`config.mk`:
```
export PLATFORM = ihp-sg13g2
export DESIGN_NAME = branch_predict_resolve_flat
export DESIGN_NICKNAME = d
export VERILOG_FILES = /design/src/rtl/branch_predict_resolve_pkg.sv /design/src/rtl/branch_predict_resolve_if.sv /design/src/rtl/branch_predict_resolve_sat_counter2.sv /design/src/rtl/branch_predict_resolve.sv /design/src/flat_wrapper.sv
export SDC_FILE = /design/constraint.sdc
export NUM_CORES = 1
export LEC_CHECK = 0
export BUFFER_PORTS_ARGS = -buffer_cell sg13g2_buf_2
export CORE_MARGIN = 20
export CORE_UTILIZATION = 46
export CTS_CLUSTER_DIAMETER = 200
export CTS_CLUSTER_SIZE = 6
export DETAILED_ROUTE_END_ITERATION = 16
export PLACE_DENSITY = 0.63
export SLEW_MARGIN = 30
export SYNTH_ARGS = -nofsm -noshare
export SYNTH_HDL_FRONTEND = slang
export SYNTH_SLANG_ARGS = --single-unit
```
`constraint.sdc`:
```
create_clock -name clk -period 2.8 [get_ports clk]
set_input_delay 0.42 -clock clk [delete_from_list [all_inputs] [get_ports clk]]
set_output_delay 0.42 -clock clk [all_outputs]
set_load 0.03 [all_outputs]
```
`src/rtl/branch_predict_resolve_pkg.sv`:
```
// Shared definitions for the branch predictor/resolver: funct3 branch encodings,
// field widths, counter init value and the init/run state encoding.
package branch_predict_resolve_pkg;

  localparam int unsigned FUNCT3_W = 3;
  localparam int unsigned CTR_W    = 2;

  localparam logic [FUNCT3_W-1:0] F3_BEQ  = 3'b000;
  localparam logic [FUNCT3_W-1:0] F3_BNE  = 3'b001;
  localparam logic [FUNCT3_W-1:0] F3_BLT  = 3'b100;
  localparam logic [FUNCT3_W-1:0] F3_BGE  = 3'b101;
  localparam logic [FUNCT3_W-1:0] F3_BLTU = 3'b110;
  localparam logic [FUNCT3_W-1:0] F3_BGEU = 3'b111;

  // Weakly not-taken.
  localparam logic [CTR_W-1:0] CTR_INIT = 2'b01;

  typedef enum logic {
    ST_INIT = 1'b0,
    ST_RUN  = 1'b1
  } bpr_state_t;

endpackage

```
`src/rtl/branch_predict_resolve_if.sv`:
```
// Fetch lookup and execute resolve signals between the pipeline (master)
// and the branch predictor/resolver (slave).
interface branch_predict_resolve_if #(
  parameter int unsigned N = 32
);
  import branch_predict_resolve_pkg::*;

  logic                ready;
  logic                lk_valid;
  logic [N-1:0]        lk_pc;
  logic                pred_valid;
  logic                pred_taken;
  logic                rs_valid;
  logic [N-1:0]        rs_pc;
  logic [FUNCT3_W-1:0] rs_funct3;
  logic [N-1:0]        rs_aluOut;
  logic                rs_aluEqual;
  logic                rs_pred_taken;
  logic                res_valid;
  logic                res_taken;
  logic                mispredict;
  logic                illegal;

  modport master (
    input  ready, pred_valid, pred_taken, res_valid, res_taken, mispredict, illegal,
    output lk_valid, lk_pc, rs_valid, rs_pc, rs_funct3, rs_aluOut, rs_aluEqual,
           rs_pred_taken
  );

  modport slave (
    output ready, pred_valid, pred_taken, res_valid, res_taken, mispredict, illegal,
    input  lk_valid, lk_pc, rs_valid, rs_pc, rs_funct3, rs_aluOut, rs_aluEqual,
           rs_pred_taken
  );

endinterface

```
`src/rtl/branch_predict_resolve_sat_counter2.sv`:
```
// Next-state function of a 2-bit saturating branch counter.
module sat_counter2
  import branch_predict_resolve_pkg::*;
(
  input  logic [CTR_W-1:0] cur,
  input  logic             taken,
  output logic [CTR_W-1:0] nxt
);

  always_comb begin
    nxt = cur;
    if (taken) begin
      if (cur != '1) nxt = cur + CTR_W'(1);
    end else begin
      if (cur != '0) nxt = cur - CTR_W'(1);
    end
  end

endmodule

```
`src/rtl/branch_predict_resolve.sv`:
```
// BHT of 2-bit counters with registered fetch prediction and execute-stage branch
// resolution; `BRANCH_STATS_EN adds branch/mispredict statistics counters.
module branch_predict_resolve
  import branch_predict_resolve_pkg::*;
#(
  parameter int unsigned N           = 32,
  parameter int unsigned BHT_ENTRIES = 64,
  parameter int unsigned PC_LSB      = 2
) (
  input  logic                      clk,
  input  logic                      rst,
  branch_predict_resolve_if.slave   bus
`ifdef BRANCH_STATS_EN
  ,
  output logic [31:0]               stat_branches,
  output logic [31:0]               stat_mispredicts
`endif
);

  localparam int unsigned IDX_W = $clog2(BHT_ENTRIES);
  localparam logic [IDX_W-1:0] IDX_LAST = IDX_W'(BHT_ENTRIES - 1);

  bpr_state_t       state_q, state_d;
  logic [IDX_W-1:0] idx_q, idx_d;
  logic             init_we;

  logic [CTR_W-1:0] bht [BHT_ENTRIES];

  logic [IDX_W-1:0] lk_idx, rs_idx;
  logic             lk_act, rs_act, rs_upd;
  logic             rs_taken, rs_illegal;
  logic [CTR_W-1:0] ctr_nxt;
  logic             unused_pc_bits;

  assign lk_idx = bus.lk_pc[PC_LSB +: IDX_W];
  assign rs_idx = bus.rs_pc[PC_LSB +: IDX_W];
  assign unused_pc_bits = ^{bus.lk_pc, bus.rs_pc};

  assign bus.ready = (state_q == ST_RUN);
  assign lk_act    = bus.lk_valid & bus.ready;
  assign rs_act    = bus.rs_valid & bus.ready;
  assign rs_upd    = rs_act & ~rs_illegal;

  always_comb begin
    state_d = state_q;
    idx_d   = idx_q;
    init_we = 1'b0;
    case (state_q)
      ST_INIT: begin
        init_we = 1'b1;
        if (idx_q == IDX_LAST) state_d = ST_RUN;
        else                   idx_d   = idx_q + IDX_W'(1);
      end
      ST_RUN: ;
    endcase
  end

  always_comb begin
    rs_taken   = 1'b0;
    rs_illegal = 1'b0;
    case (bus.rs_funct3)
      F3_BEQ:          rs_taken = bus.rs_aluEqual;
      F3_BNE:          rs_taken = ~bus.rs_aluEqual;
      F3_BLT, F3_BLTU: rs_taken = (bus.rs_aluOut == '1);
      F3_BGE, F3_BGEU: rs_taken = (bus.rs_aluOut == '0);
      default:         rs_illegal = 1'b1;
    endcase
  end

  sat_counter2 u_ctr (
    .cur   (bht[rs_idx]),
    .taken (rs_taken),
    .nxt   (ctr_nxt)
  );

  always_ff @(posedge clk) begin
    if (rst) begin
      state_q        <= ST_INIT;
      idx_q          <= '0;
      bus.pred_valid <= 1'b0;
      bus.pred_taken <= 1'b0;
      bus.res_valid  <= 1'b0;
      bus.res_taken  <= 1'b0;
      bus.mispredict <= 1'b0;
      bus.illegal    <= 1'b0;
    end else begin
      state_q        <= state_d;
      idx_q          <= idx_d;
      bus.pred_valid <= lk_act;
      bus.pred_taken <= lk_act & bht[lk_idx][1];
      bus.res_valid  <= rs_act;
      bus.res_taken  <= rs_act & rs_taken;
      bus.illegal    <= rs_act & rs_illegal;
      bus.mispredict <= rs_upd & (rs_taken ^ bus.rs_pred_taken);
    end
  end

  // Table is cleared by the init sweep rather than by rst; the lookup above
  // reads the old value when it hits the entry being updated here.
  always_ff @(posedge clk) begin
    if (!rst) begin
      if (init_we)     bht[idx_q]  <= CTR_INIT;
      else if (rs_upd) bht[rs_idx] <= ctr_nxt;
    end
  end

`ifdef BRANCH_STATS_EN
  always_ff @(posedge clk) begin
    if (rst) begin
      stat_branches    <= '0;
      stat_mispredicts <= '0;
    end else if (rs_upd) begin
      stat_branches <= stat_branches + 32'd1;
      if (rs_taken ^ bus.rs_pred_taken) stat_mispredicts <= stat_mispredicts + 32'd1;
    end
  end
`endif

endmodule

```
`src/flat_wrapper.sv`:
```
// flat-port wrapper written by rule: the top's interface ports become plain ports
module branch_predict_resolve_flat import branch_predict_resolve_pkg::*;
#(
  parameter int unsigned N           = 32,
  parameter int unsigned BHT_ENTRIES = 64,
  parameter int unsigned PC_LSB      = 2
)
  (clk, rst, bus_ready, bus_pred_valid, bus_pred_taken, bus_res_valid, bus_res_taken, bus_mispredict, bus_illegal, bus_lk_valid, bus_lk_pc, bus_rs_valid, bus_rs_pc, bus_rs_funct3, bus_rs_aluOut, bus_rs_aluEqual, bus_rs_pred_taken);
  branch_predict_resolve_if #(.N(N)) bus_i ();
  input  logic clk;
  input  logic rst;
  output wire logic [$bits(bus_i.ready)-1:0] bus_ready;
  output wire logic [$bits(bus_i.pred_valid)-1:0] bus_pred_valid;
  output wire logic [$bits(bus_i.pred_taken)-1:0] bus_pred_taken;
  output wire logic [$bits(bus_i.res_valid)-1:0] bus_res_valid;
  output wire logic [$bits(bus_i.res_taken)-1:0] bus_res_taken;
  output wire logic [$bits(bus_i.mispredict)-1:0] bus_mispredict;
  output wire logic [$bits(bus_i.illegal)-1:0] bus_illegal;
  input wire logic [$bits(bus_i.lk_valid)-1:0] bus_lk_valid;
  input wire logic [$bits(bus_i.lk_pc)-1:0] bus_lk_pc;
  input wire logic [$bits(bus_i.rs_valid)-1:0] bus_rs_valid;
  input wire logic [$bits(bus_i.rs_pc)-1:0] bus_rs_pc;
  input wire logic [$bits(bus_i.rs_funct3)-1:0] bus_rs_funct3;
  input wire logic [$bits(bus_i.rs_aluOut)-1:0] bus_rs_aluOut;
  input wire logic [$bits(bus_i.rs_aluEqual)-1:0] bus_rs_aluEqual;
  input wire logic [$bits(bus_i.rs_pred_taken)-1:0] bus_rs_pred_taken;
  assign bus_ready = bus_i.ready;
  assign bus_pred_valid = bus_i.pred_valid;
  assign bus_pred_taken = bus_i.pred_taken;
  assign bus_res_valid = bus_i.res_valid;
  assign bus_res_taken = bus_i.res_taken;
  assign bus_mispredict = bus_i.mispredict;
  assign bus_illegal = bus_i.illegal;
  assign bus_i.lk_valid = bus_lk_valid;
  assign bus_i.lk_pc = bus_lk_pc;
  assign bus_i.rs_valid = bus_rs_valid;
  assign bus_i.rs_pc = bus_rs_pc;
  assign bus_i.rs_funct3 = bus_rs_funct3;
  assign bus_i.rs_aluOut = bus_rs_aluOut;
  assign bus_i.rs_aluEqual = bus_rs_aluEqual;
  assign bus_i.rs_pred_taken = bus_rs_pred_taken;
  branch_predict_resolve #(.N(N), .BHT_ENTRIES(BHT_ENTRIES), .PC_LSB(PC_LSB)) u_core (.clk(clk), .rst(rst), .bus(bus_i));
endmodule
```
==> metrics.md, run 1 <==
| Metric | Value |
|---|---|
| Status | `complete, but fails checks` |
| Failing checks | `max-fanout violations` |
| Post_cts resized | `0` |
| Drt first pass iters | `5` |
| Synth-to-layout area growth | `16.9%` |
| Sw frac | `17.2%` |
| RD Place Congestion | `0.486` |
| CTS Buf Count | `49` |
| IO Pins | `112` |
| Seq/Total Area, Yosys | `41.5%` |
| Setup Buffers After CTS | `0` |
| Setup TNS | `0 ns` |
| Primary FF master, synth | `dfrbpq_1` |
| Worst Path Required | `3.04 ns` |
| Clock share of power | `45.7%` |
| Distinct cells, synth | `31` |
| Largest area contributor in the netlist | `dfrbpq_1` |
| Routed length on Metal4 | `around 870 um` |
| WL per Instance | `approximately 27 um` |
| Hpwl dp | `25900 um` |
| Share of layout cells above drive strength 1 | `13.5%` |
| Critical path endpoint | `u_core.bht[50][1]$_DFFE_PP_` |
| HP Class | `in2reg` |
| Clk_skew | `0.00596 ns` |
| WP data arrival | `2.45 ns` |
| Die Y | `230 um` |
| Most common cell in the synthesized netlist | `o21ai_1` |
| Crit share post-route | `78.8%` |
| Worst slack, placed | `0.246 ns` |
| IO buf count | `59` |
| R2R Path End | `u_core.bht[39][0]$_DFFE_PP_` |
| Comb pwr share | `between 5 and 6%` |
| Clock root buffer | `buf_8` |
| Final wirelength | `about 34000 um` |
| MaxCap Viol Count | `0` |
| CP Capture Type | `register` |
| Die Area | `0.0530 mm^2` |
| Yosys warns | `1` |
| Nets | `1349` |
| Crit path launch | `bus_rs_pc[5]` |
| Initial antenna violation count | `0` |
| Residual DRC | `0` |
| Static Leak | `1090 nW` |
| CTS tree | `done` |
| Synth top area cells | `dfrbpq_1, mux4_1, o21ai_1` |
| Detail Route Antenna Nets | `0` |
| Setup slack after layout | `0.593 ns` |
| Final Max Tran Viols | `0` |
| Clock sinks | `about 140` |
| Psw | `just over 0.9 mW` |
| CTS H-tree depth | `5` |
| Wire length on Metal3 | `16300 um` |
| Seq pwr share | `48.5%` |
| Vias in the first global route | `between 7000 and 8000` |
| GRT overflow | `0` |
| First-pass GRT wire length | `about 52000 um` |
| Die W | `230 um` |
| Hold Vio Cnt, Final | `0` |
| CTS Hold Bufs | `0` |
| Mapped Area | `0.0167 mm^2` |
| Max-fanout violation count | `1` |
| PD cells | `276 mW/mm^2` |
| Antenna Cells | `0` |
| Starting Density | `47.3%` |
| Row count | `49` |
| Via Count | `7486` |
| Util after Layout | `55.3%` |
| Slew headroom | `82.5%` |
| Endpoints failing setup | `0` |
| Clock latency on the worst-skew pair | `0.37 ns` |
| CP startpoint kind | `primary input` |
| R2R cell count | `8` |
| Mapped Cells | `970` |
| WL Metal2 | `roughly 16000 um` |
| RSZ-0062 raised after global routing | `no` |
| Critical-path maximum fanout | `8` |
| Bufs on Longest Clock Path | `3` |
| Total track usage | `under 10%` |
| Most instantiated cells after synthesis | `o21ai_1, dfrbpq_1, nand2_1, mux2_1, inv_1` |
| Int Pwr | `about 4.4 mW` |
| Largest net degree at the start of global routing | `17` |
| Fmax | `about 450 MHz` |
| Flop2flop setup slack | `0.65 ns` |
| Final min period | `2.21 ns` |
| Top-area cell type share of the netlist area | `41.5%` |
| Crit Path Category | `in2reg` |
| VDD IR-drop max | `between 4 and 5 mV` |
| Synth Register Bits | `141` |
| RR Startpoint | `u_core.bus.ready$_SDFF_PP0_` |
| Clock-pin slew on the worst setup and hold paths | `0.03 ns` |
| TAP cells | `0` |
| Worst Tran Pin Value | `0.438 ns` |
| Core area | `0.0352 mm^2` |
| Initial drt markers | `400` |
| Mean Syn Cell Area | `roughly 17 um^2` |
| Via density | `between 5 and 6` |
## cells in the final DEF, fill, tap and decap left out, types with 5 or more instances in the layout
master      n
nor2_1     47
nor2_2     44
buf_8      33
o21ai_1   202
inv_1      84
nand2b_1   14
buf_16     16
tiehi     141
buf_2      71
nand2_1   137
nand3b_1    5
mux2_1     80
dfrbpq_1  141
nor2b_1     9
nor4_1      7
nor3_1      9
a21oi_1     7
buf_1     102
nand3_1    12
nand4_1    14
mux4_1     52
## sequential cells by signal, indices dropped and copies added, names as in the netlist
name and flops:
u_core.bht 128, u_core.bus.illegal 1, u_core.bus.mispredict 1, u_core.bus.pred_taken 1
u_core.bus.pred_valid 1, u_core.bus.ready 1, u_core.bus.res_taken 1, u_core.bus.res_valid 1
u_core.idx_q 6
## power by group through the flow
stage / clock (mW) / combinational (mW) / sequential [mW]
after detailed placement: 0 / 0.311 / 2.63
after CTS: 2.48 / 0.312 / 2.61
after floorplan: 0 / 0.244 / 2.62
after global routing: 2.58 / 0.340 / 2.60
final: 2.45 / 0.316 / 2.61
after global placement: 0 / 0.308 / 2.63
## worst max-delay path, cell delays in order
cell and delay (ns):
buf_2 0.18, buf_1 0.21, buf_1 0.19, mux4_1 0.17, mux2_1 0.12, nor2_1 0.06, a21oi_1 0.08, mux4_1 0.24
a21oi_1 0.24, buf_2 0.21, buf_1 0.22, o21ai_1 0.11
## cell type report
class / count / area [um^2]
tie cells: 141 / 1020
multi-input cells: 664 / 8140
clock buffers: 49 / 1500
inverters: 71 / 386
fillers: 1939 / 15700
repair buffers: 176 / 1430
flip-flops and latches: 141 / 6910
clock inverters: 13 / 70.8
## routing by layer
layer / GRT usage [%] / vias to the layer above / part of all wire (%)
Metal1: - / 3925 / -
Metal2: 20.0 / 3428 / 49
Metal3: 14.9 / 128 / 48
Metal4: 0 / 5 / 2.6
Metal5: 0 / - / 0.071
## per-stage QoR
stage               power (mW)  hold slack [ns]  area [um^2]  cells
finish                    5.38            0.212        19500   1255
global route              5.53            0.182        19500   1255
CTS                       5.40            0.186        19500   1255
detailed placement        2.94            0.296        17900   1193
global placement          2.93            0.292        17900   1193
floorplan                 2.87            0.279        17700   1110
## worst min path at each step
stage | endpoint | depth (start not counted) | slack (ns) | start
floorplan | u_core.bht[54][1]$_DFFE_PP_ | 2 | 0.28 | u_core.bht[54][1]$_DFFE_PP_
global placement | u_core.bht[51][1]$_DFFE_PP_ | 2 | 0.29 | u_core.bht[51][1]$_DFFE_PP_
detailed placement | u_core.bht[25][1]$_DFFE_PP_ | 2 | 0.30 | u_core.bht[25][1]$_DFFE_PP_
CTS | u_core.bus.pred_valid$_SDFF_PP0_ | 2 | 0.19 | bus_lk_valid
global route | u_core.bus.pred_valid$_SDFF_PP0_ | 2 | 0.18 | bus_lk_valid
finish | u_core.bus.pred_valid$_SDFF_PP0_ | 2 | 0.21 | bus_lk_valid
## cells by family (layout without fill, tap and decap cells)
| group | Yosys count | after routing | share of synthesized area (%) |
|---|---|---|---|
| compound gates | 213 | 213 | 11.7 |
| buf+inv | 164 | 309 | 9.58 |
| other cells | 1 | 141 | 0.0436 |
| flops | 141 | 141 | 41.5 |
| xor+xnor | 5 | 5 | 0.436 |
| mux | 132 | 132 | 20.6 |
| simple gates | 314 | 314 | 16.1 |
Note: power is estimated with default switching activity, not from simulation.
==> run 2: changes to the inputs <==
==> constraint.sdc (replaced) <==
create_clock -name clk -period 2.1 [get_ports clk]
set_input_delay 0.315 -clock clk [delete_from_list [all_inputs] [get_ports clk]]
set_output_delay 0.315 -clock clk [all_outputs]
set_load 0.03 [all_outputs]
==> run 2 against run 1 <==
Effect of this change: register-to-register slack got worse by 0.43 ns; combinational power rose by 49%; via count rose by 1.6%; critical path depth rose by 3; sequential share of layout area fell by 0.99 points; worst setup slack got worse by 0.44 ns; final cell count rose by 2.2%; total power rose by 35%; the run still ends with max-fanout violations unresolved; non-clock buffer count rose by 27; critical endpoint is now u_core.bht[27][0]$_DFFE_PP_.
==> metrics.md, run 2 (synthesis gave the netlist of run 1 again) <==
| Metric | Value |
|---|---|
| Starting Density | `47.3% (unchanged)` |
| TAP cells | `0 (unchanged)` |
| Top cell by count, worst path | `buf_2` |
| Critical-path maximum fanout | `8 (unchanged)` |
| CP bufs+invs | `8 (+3)` |
| Final wirelength | `34500 um (+2.5%)` |
| VDD IR-drop max | `8.59 mV (+73%)` |
| Total track usage | `8.77% (+0.17 points)` |
| Synth-to-layout area growth | `20.2%` |
| Residual DRC | `0 (unchanged)` |
| Largest net degree at the start of global routing | `17 (unchanged)` |
| Failing checks | `max-fanout violations` |
| First-pass GRT wire length | `53200 um (+1.6%)` |
| Initial antenna violation count | `0 (unchanged)` |
| GRT overflow | `0 (unchanged)` |
| PD cells | `361 mW/mm^2 (+31%)` |
| Drt first pass iters | `4 (-1)` |
| Clock root buffer | `buf_8` |
| Vias in the first global route | `7820 (-0.55%)` |
| Clk_skew | `0.0106 ns (+0.00459 ns)` |
| Crit Path Category | `in2reg` |
| Hpwl dp | `26600 um (+2.7%)` |
| Crit-path leading delay family | `buffers and inverters` |
| MaxCap Viol Count | `0 (unchanged)` |
| Via Count | `7603 (+1.6%)` |
| IO buf count | `59 (unchanged)` |
| Commonest non-fill, non-tap cell in the layout | `o21ai_1` |
| Crit share post-route | `slightly above 90%` |
| Status | `complete, but fails checks` |
| Fmax | `514 MHz` |
| Fillers | `1904 (-1.8%)` |
| Largest register FFs | `128 (unchanged)` |
| Row count | `49 (unchanged)` |
| Via density | `5.93 (-0.58%)` |
| Clock latency on the worst-skew pair | `0.38 ns (about the same)` |
| Share of layout cells above drive strength 1 | `17.1% (+3.5 points)` |
| Slowest stage cell, crit path | `mux4_1` |
| HP Class | `in2reg` |
| WP data arrival | `2.20 ns (-0.25 ns)` |
| Most frequent cells in the layout | `o21ai_1, dfrbpq_1, tiehi` |
| Util after Layout | `56.9% (+1.6 points)` |
| Max incr delay on CP | `0.23 ns (about the same)` |
| Die W | `230 um (unchanged)` |
| Clock sinks | `141 (unchanged)` |
| CTS Buf Count | `49 (unchanged)` |
| Setup slack after layout | `0.153 ns (-0.440 ns)` |
| Endpoints failing setup | `0 (unchanged)` |
| CP Capture Type | `register` |
| RSZ-0062 raised after global routing | `no` |
| Placement Cell Area | `0.0184 mm^2 (+3.1%)` |
| Setup TNS | `0 ns (unchanged)` |
| Biggest regs | `u_core.bht: 128 flops, u_core.idx_q: 6 flops` |
| CP startpoint kind | `primary input` |
| CTS H-tree depth | `5 (unchanged)` |
| Die Area | `0.0530 mm^2 (unchanged)` |
| Final min period | `1.95 ns` |
| Worst slack, placed | `-0.271 ns (-0.518 ns)` |
| R2R cell count | `11 (+3)` |
| Static Leak | `1070 nW (-1.8%)` |
| Hold Vio Cnt, Final | `0 (unchanged)` |
| Initial drt markers | `392 (-2.0%)` |
| Final Max Tran Viols | `0 (unchanged)` |
| Core area | `0.0352 mm^2 (unchanged)` |
| IO Pins | `112 (unchanged)` |
| Clock-pin slew on the worst setup and hold paths | `0.03 ns (about the same)` |
| Critical path depth | `15 (+3)` |
| Worst Hold Depth | `2 (unchanged)` |
| RD Place Congestion | `0.491 (+0.95%)` |
| Detail Route Antenna Nets | `0 (unchanged)` |
| Worst Tran Pin Value | `0.568 ns (+0.130 ns)` |
| Largest Register | `u_core.bht` |
| WL per Instance | `26.9 um (+0.32%)` |
| Slew headroom | `77.3% (-5.2 points)` |
| CTS tree | `done` |
| Worst Path Required | `2.35 ns (-0.69 ns)` |
| Bufs on Longest Clock Path | `3 (unchanged)` |
| Nets | `1376 (+2.0%)` |
| Die Y | `230 um (unchanged)` |
| Antenna Cells | `0 (unchanged)` |
| CP Cell Sequence | `buf_2 -> buf_16 -> buf_4 -> buf_2 -> mux4_1 -> nor2b_1 -> a21oi_1 -> o21ai_1 -> mux4_1 -> nor2_1 -> buf_4 -> buf_8 -> buf_1 -> buf_2 -> o21ai_1` |
| Fin area | `0.0200 mm^2 (+2.9%)` |
| Max-fanout violation count | `1 (unchanged)` |
run 2: worst paths after layout:
kind,slack (ns),from,to
min,0.10,bus_lk_valid,u_core.bus.pred_valid$_SDFF_PP0_
max,0.15,bus_rs_pc[2],u_core.bht[27][0]$_DFFE_PP_
max reg2reg,0.22,u_core.bht[57][0]$_DFFE_PP_,u_core.bht[27][0]$_DFFE_PP_
min reg2reg,0.31,u_core.bht[50][1]$_DFFE_PP_,u_core.bht[50][1]$_DFFE_PP_
run 2: per-stage QoR:
stage               total power, mW  instances  hold slack [ns]
floorplan                      3.82       1110            0.279
global placement               3.96       1217            0.292
detailed placement             3.96       1219            0.297
CTS                            7.24       1281           0.0814
global route                   7.44       1282           0.0569
finish                         7.23       1282            0.100
run 2: worst reg2reg max path, stage by stage, from the launching register on:
cell,delay (ns)
dfrbpq_1,0.17
mux4_1,0.24
mux2_1,0.14
a221oi_1,0.19
nand4_1,0.17
a21oi_1,0.12
nor2_1,0.08
buf_4,0.12
buf_8,0.09
buf_1,0.15
buf_2,0.17
o21ai_1,0.11
run 2: power by group:
group	switching, mW	total [mW]	internal (mW)
logic	0.240	0.470	0.230
registers	0.00546	3.47	3.47
clock network	1.01	3.29	2.28
total	1.26	7.23	5.98
run 2: area by class of cell:
class | count | area (um^2) | area share (%)
Clock inverter | 13 | 70.8 | 0.353
Multi-Input combinational cell | 664 | 8140 | 40.7
Sequential cell | 141 | 6910 | 34.5
Timing Repair Buffer | 203 | 1990 | 9.93
Inverter | 71 | 386 | 1.93
Clock buffer | 49 | 1500 | 7.51
Tie cell | 141 | 1020 | 5.11
run 2: layer usage:
metal	wire length, um	track usage [%]	up-vias
Metal5	16	0	-
Metal2	17200	20.7	3496
Metal1	-	-	3979
Metal3	16400	14.7	126
Metal4	927	0.349	2
run 2: what timing repair did:
item | in CTS | in global routing
hold buffers | 0 | 0
setup buffers | 0 | 1
gates resized for setup | 0 | 1
setup endpoints to repair | 0 | 8
==> run 3: changes to the inputs <==
==> constraint.sdc (replaced) <==
create_clock -name clk -period 2.1 [get_ports clk]
set_input_delay 0.105 -clock clk [delete_from_list [all_inputs] [get_ports clk]]
set_output_delay 0.105 -clock clk [all_outputs]
set_load 0.03 [all_outputs]
==> run 3 against run 2 <==
Effect of this change: via count is 0.71% lower; the flow still finishes with violations (max-fanout violations); sequential cell count did not move; maximum frequency grew 1.2%; count of clock-buffer cells in the layout unchanged; clock skew decreased by 0.0027 ns; final cell count shrank 1.6%; critical path type is now reg2reg; cell area fell by 1.7%; first-iteration DRC count increased by 15%; register-to-register slack lost 0.04 ns; total power down 0.92%; sequential share of layout area up 0.59 points.
==> metrics.md, run 3 (synthesis gave the netlist of run 1 again) <==
| Metric | Value |
|---|---|
| Bufs on Longest Clock Path | `3 (unchanged)` |
| Detail Route Antenna Nets | `0 (unchanged)` |
| Final Non-Filler Cells | `1262 (-1.6%)` |
| Final wirelength | `33900 um (-1.8%)` |
| Static Leak | `1080 nW (+0.93%)` |
| Clock-pin slew on the worst setup and hold paths | `0.02 ns (about the same)` |
| Largest register FFs | `128 (unchanged)` |
| TAP cells | `0 (unchanged)` |
| RSZ-0062 raised after global routing | `no` |
| PD cells | `364 mW/mm^2 (+0.79%)` |
| Initial antenna violation count | `0 (unchanged)` |
| Hold Vio Cnt, Final | `0 (unchanged)` |
| Clock sinks | `141 (unchanged)` |
| Setup TNS | `0 ns (unchanged)` |
| Crit Path Category | `reg2reg` |
| Clk_skew | `0.00786 ns (-0.00269 ns)` |
| Starting Density | `47.3% (unchanged)` |
| Clock latency on the worst-skew pair | `0.37 ns (about the same)` |
| Largest net degree at the start of global routing | `17 (unchanged)` |
| Share of layout cells above drive strength 1 | `15.1% (-2.0 points)` |
| Clock root buffer | `buf_8` |
| WL Metal2 | `16600 um (-3.9%)` |
| Total power | `7.17 mW (-0.92%)` |
| Residual DRC | `0 (unchanged)` |
| Hpwl dp | `25800 um (-2.7%)` |
| Synth-to-layout area growth | `18.2%` |
| CTS tree | `done` |
| Biggest regs | `u_core.bht: 128 flops, u_core.idx_q: 6 flops` |
| Worst Path Required | `2.33 ns (-0.02 ns)` |
| Routed length on Metal4 | `1030 um (+11%)` |
| Row count | `49 (unchanged)` |
| Largest Register | `u_core.bht` |
| Most frequent cells in the layout | `o21ai_1, dfrbpq_1, tiehi` |
| Commonest non-fill, non-tap cell in the layout | `o21ai_1` |
| CTS Buf Count | `49 (unchanged)` |
| Initial drt markers | `452 (+15%)` |
| Drt first pass iters | `4 (unchanged)` |
| CP Capture Type | `register` |
| Final min period | `1.92 ns (-0.0226 ns)` |
| Status | `complete, but fails checks` |
| Antenna Cells | `0 (unchanged)` |
| WL per Instance | `26.9 um (-0.24%)` |
| Die Area | `0.0530 mm^2 (unchanged)` |
| VDD IR-drop max | `6.98 mV (-19%)` |
| MaxCap Viol Count | `0 (unchanged)` |
| Worst Tran Pin Value | `0.557 ns (-0.0110 ns)` |
| Max-fanout violation count | `1 (unchanged)` |
| Critical-path maximum fanout | `6 (-2)` |
| IO Pins | `112 (unchanged)` |
| Crit share post-route | `91.6% (-1.1 points)` |
| Nets | `1356 (-1.5%)` |
| Slew headroom | `77.8% (+0.44 points)` |
| Failing checks | `max-fanout violations` |
| Total track usage | `8.57% (-0.20 points)` |
| RD Place Congestion | `0.487 (-0.84%)` |
| Util after Layout | `55.9% (-0.96 points)` |
| Setup slack after layout | `0.176 ns (+0.0226 ns)` |
| Core area | `0.0352 mm^2 (unchanged)` |
| CP startpoint kind | `register` |
| CTS H-tree depth | `5 (unchanged)` |
| Wire length on Metal3 | `16300 um (-0.23%)` |
| GRT overflow | `0 (unchanged)` |
| Vias in the first global route | `7809 (-0.14%)` |
| Via Count | `7549 (-0.71%)` |
| Placed cells | `1194 (-2.1%)` |
| First-pass GRT wire length | `51900 um (-2.4%)` |
| Worst slack, placed | `0.0550 ns (+0.326 ns)` |
| IO buf count | `59 (unchanged)` |
| Via density | `5.98 (+0.86%)` |
| WP data arrival | `2.15 ns (-0.05 ns)` |
| Endpoints failing setup | `0 (unchanged)` |
| Die Y | `230 um (unchanged)` |
| Die W | `230 um (unchanged)` |
| HP Class | `in2reg` |
| Final Max Tran Viols | `0 (unchanged)` |
| Fmax | `520 MHz (+1.2%)` |
[run 3: final timing paths]
kind | from | endpoint | slack, ns | cells after the start
worst max-delay path | u_core.bus.ready$_SDFF_PP0_ | u_core.bht[11][0]$_DFFE_PP_ | 0.18 | 9
worst min-delay path | rst | u_core.idx_q[2]$_SDFFE_PP0P_ | 0.07 | 3
worst max register to register | u_core.bus.ready$_SDFF_PP0_ | u_core.bht[11][0]$_DFFE_PP_ | 0.18 | 9
worst min register to register | u_core.bht[17][1]$_DFFE_PP_ | u_core.bht[17][1]$_DFFE_PP_ | 0.30 | 2
[run 3: power breakdown]
part / switching [mW] / internal [mW]
registers: 0.00557 / 3.47
clock network: 0.980 / 2.28
logic: 0.235 / 0.201
[run 3: cell type report]
class / instances / area [um^2]
clock inverters: 13 / 70.8
inverters: 71 / 386
tie cells: 141 / 1020
flip-flops and latches: 141 / 6910
clock buffers: 49 / 1500
fillers: 1931 / 15500
multi-input cells: 664 / 8150
repair buffers: 183 / 1650
[run 3: routing by layer]
layer,part of all wire [%],GRT usage [%],vias to the layer above
Metal3,48,14.7,138
Metal5,0,0,-
Metal2,49,19.8,3475
Metal1,-,-,3936
Metal4,3.0,0.216,0
[run 3: critical path: stages, from the launching register on]
cell      delay, ns
dfrbpq_1       0.19
nand3b_1       0.15
nor2_2         0.19
buf_1          0.20
mux2_1         0.25
nand3b_1       0.20
buf_1          0.22
nor2_2         0.13
mux2_1         0.19
o21ai_1        0.06
[run 3: repair_timing]
item                                    CTS  global route
setup buffers                             0             0
endpoints found under the setup margin    0            29
gates resized for setup                   0             1
hold endpoints to repair                  5             0
hold buffers                              6             0
[run 3: per-stage QoR]
stage | hold slack (ns) | cell area (um^2)
6_report | 0.0694 | 19700
3_3_place_gp | 0.271 | 18000
4_1_cts | 0.0320 | 19700
2_1_floorplan | 0.200 | 17700
5_1_grt | 0.0580 | 19700
3_5_place_dp | 0.272 | 18000
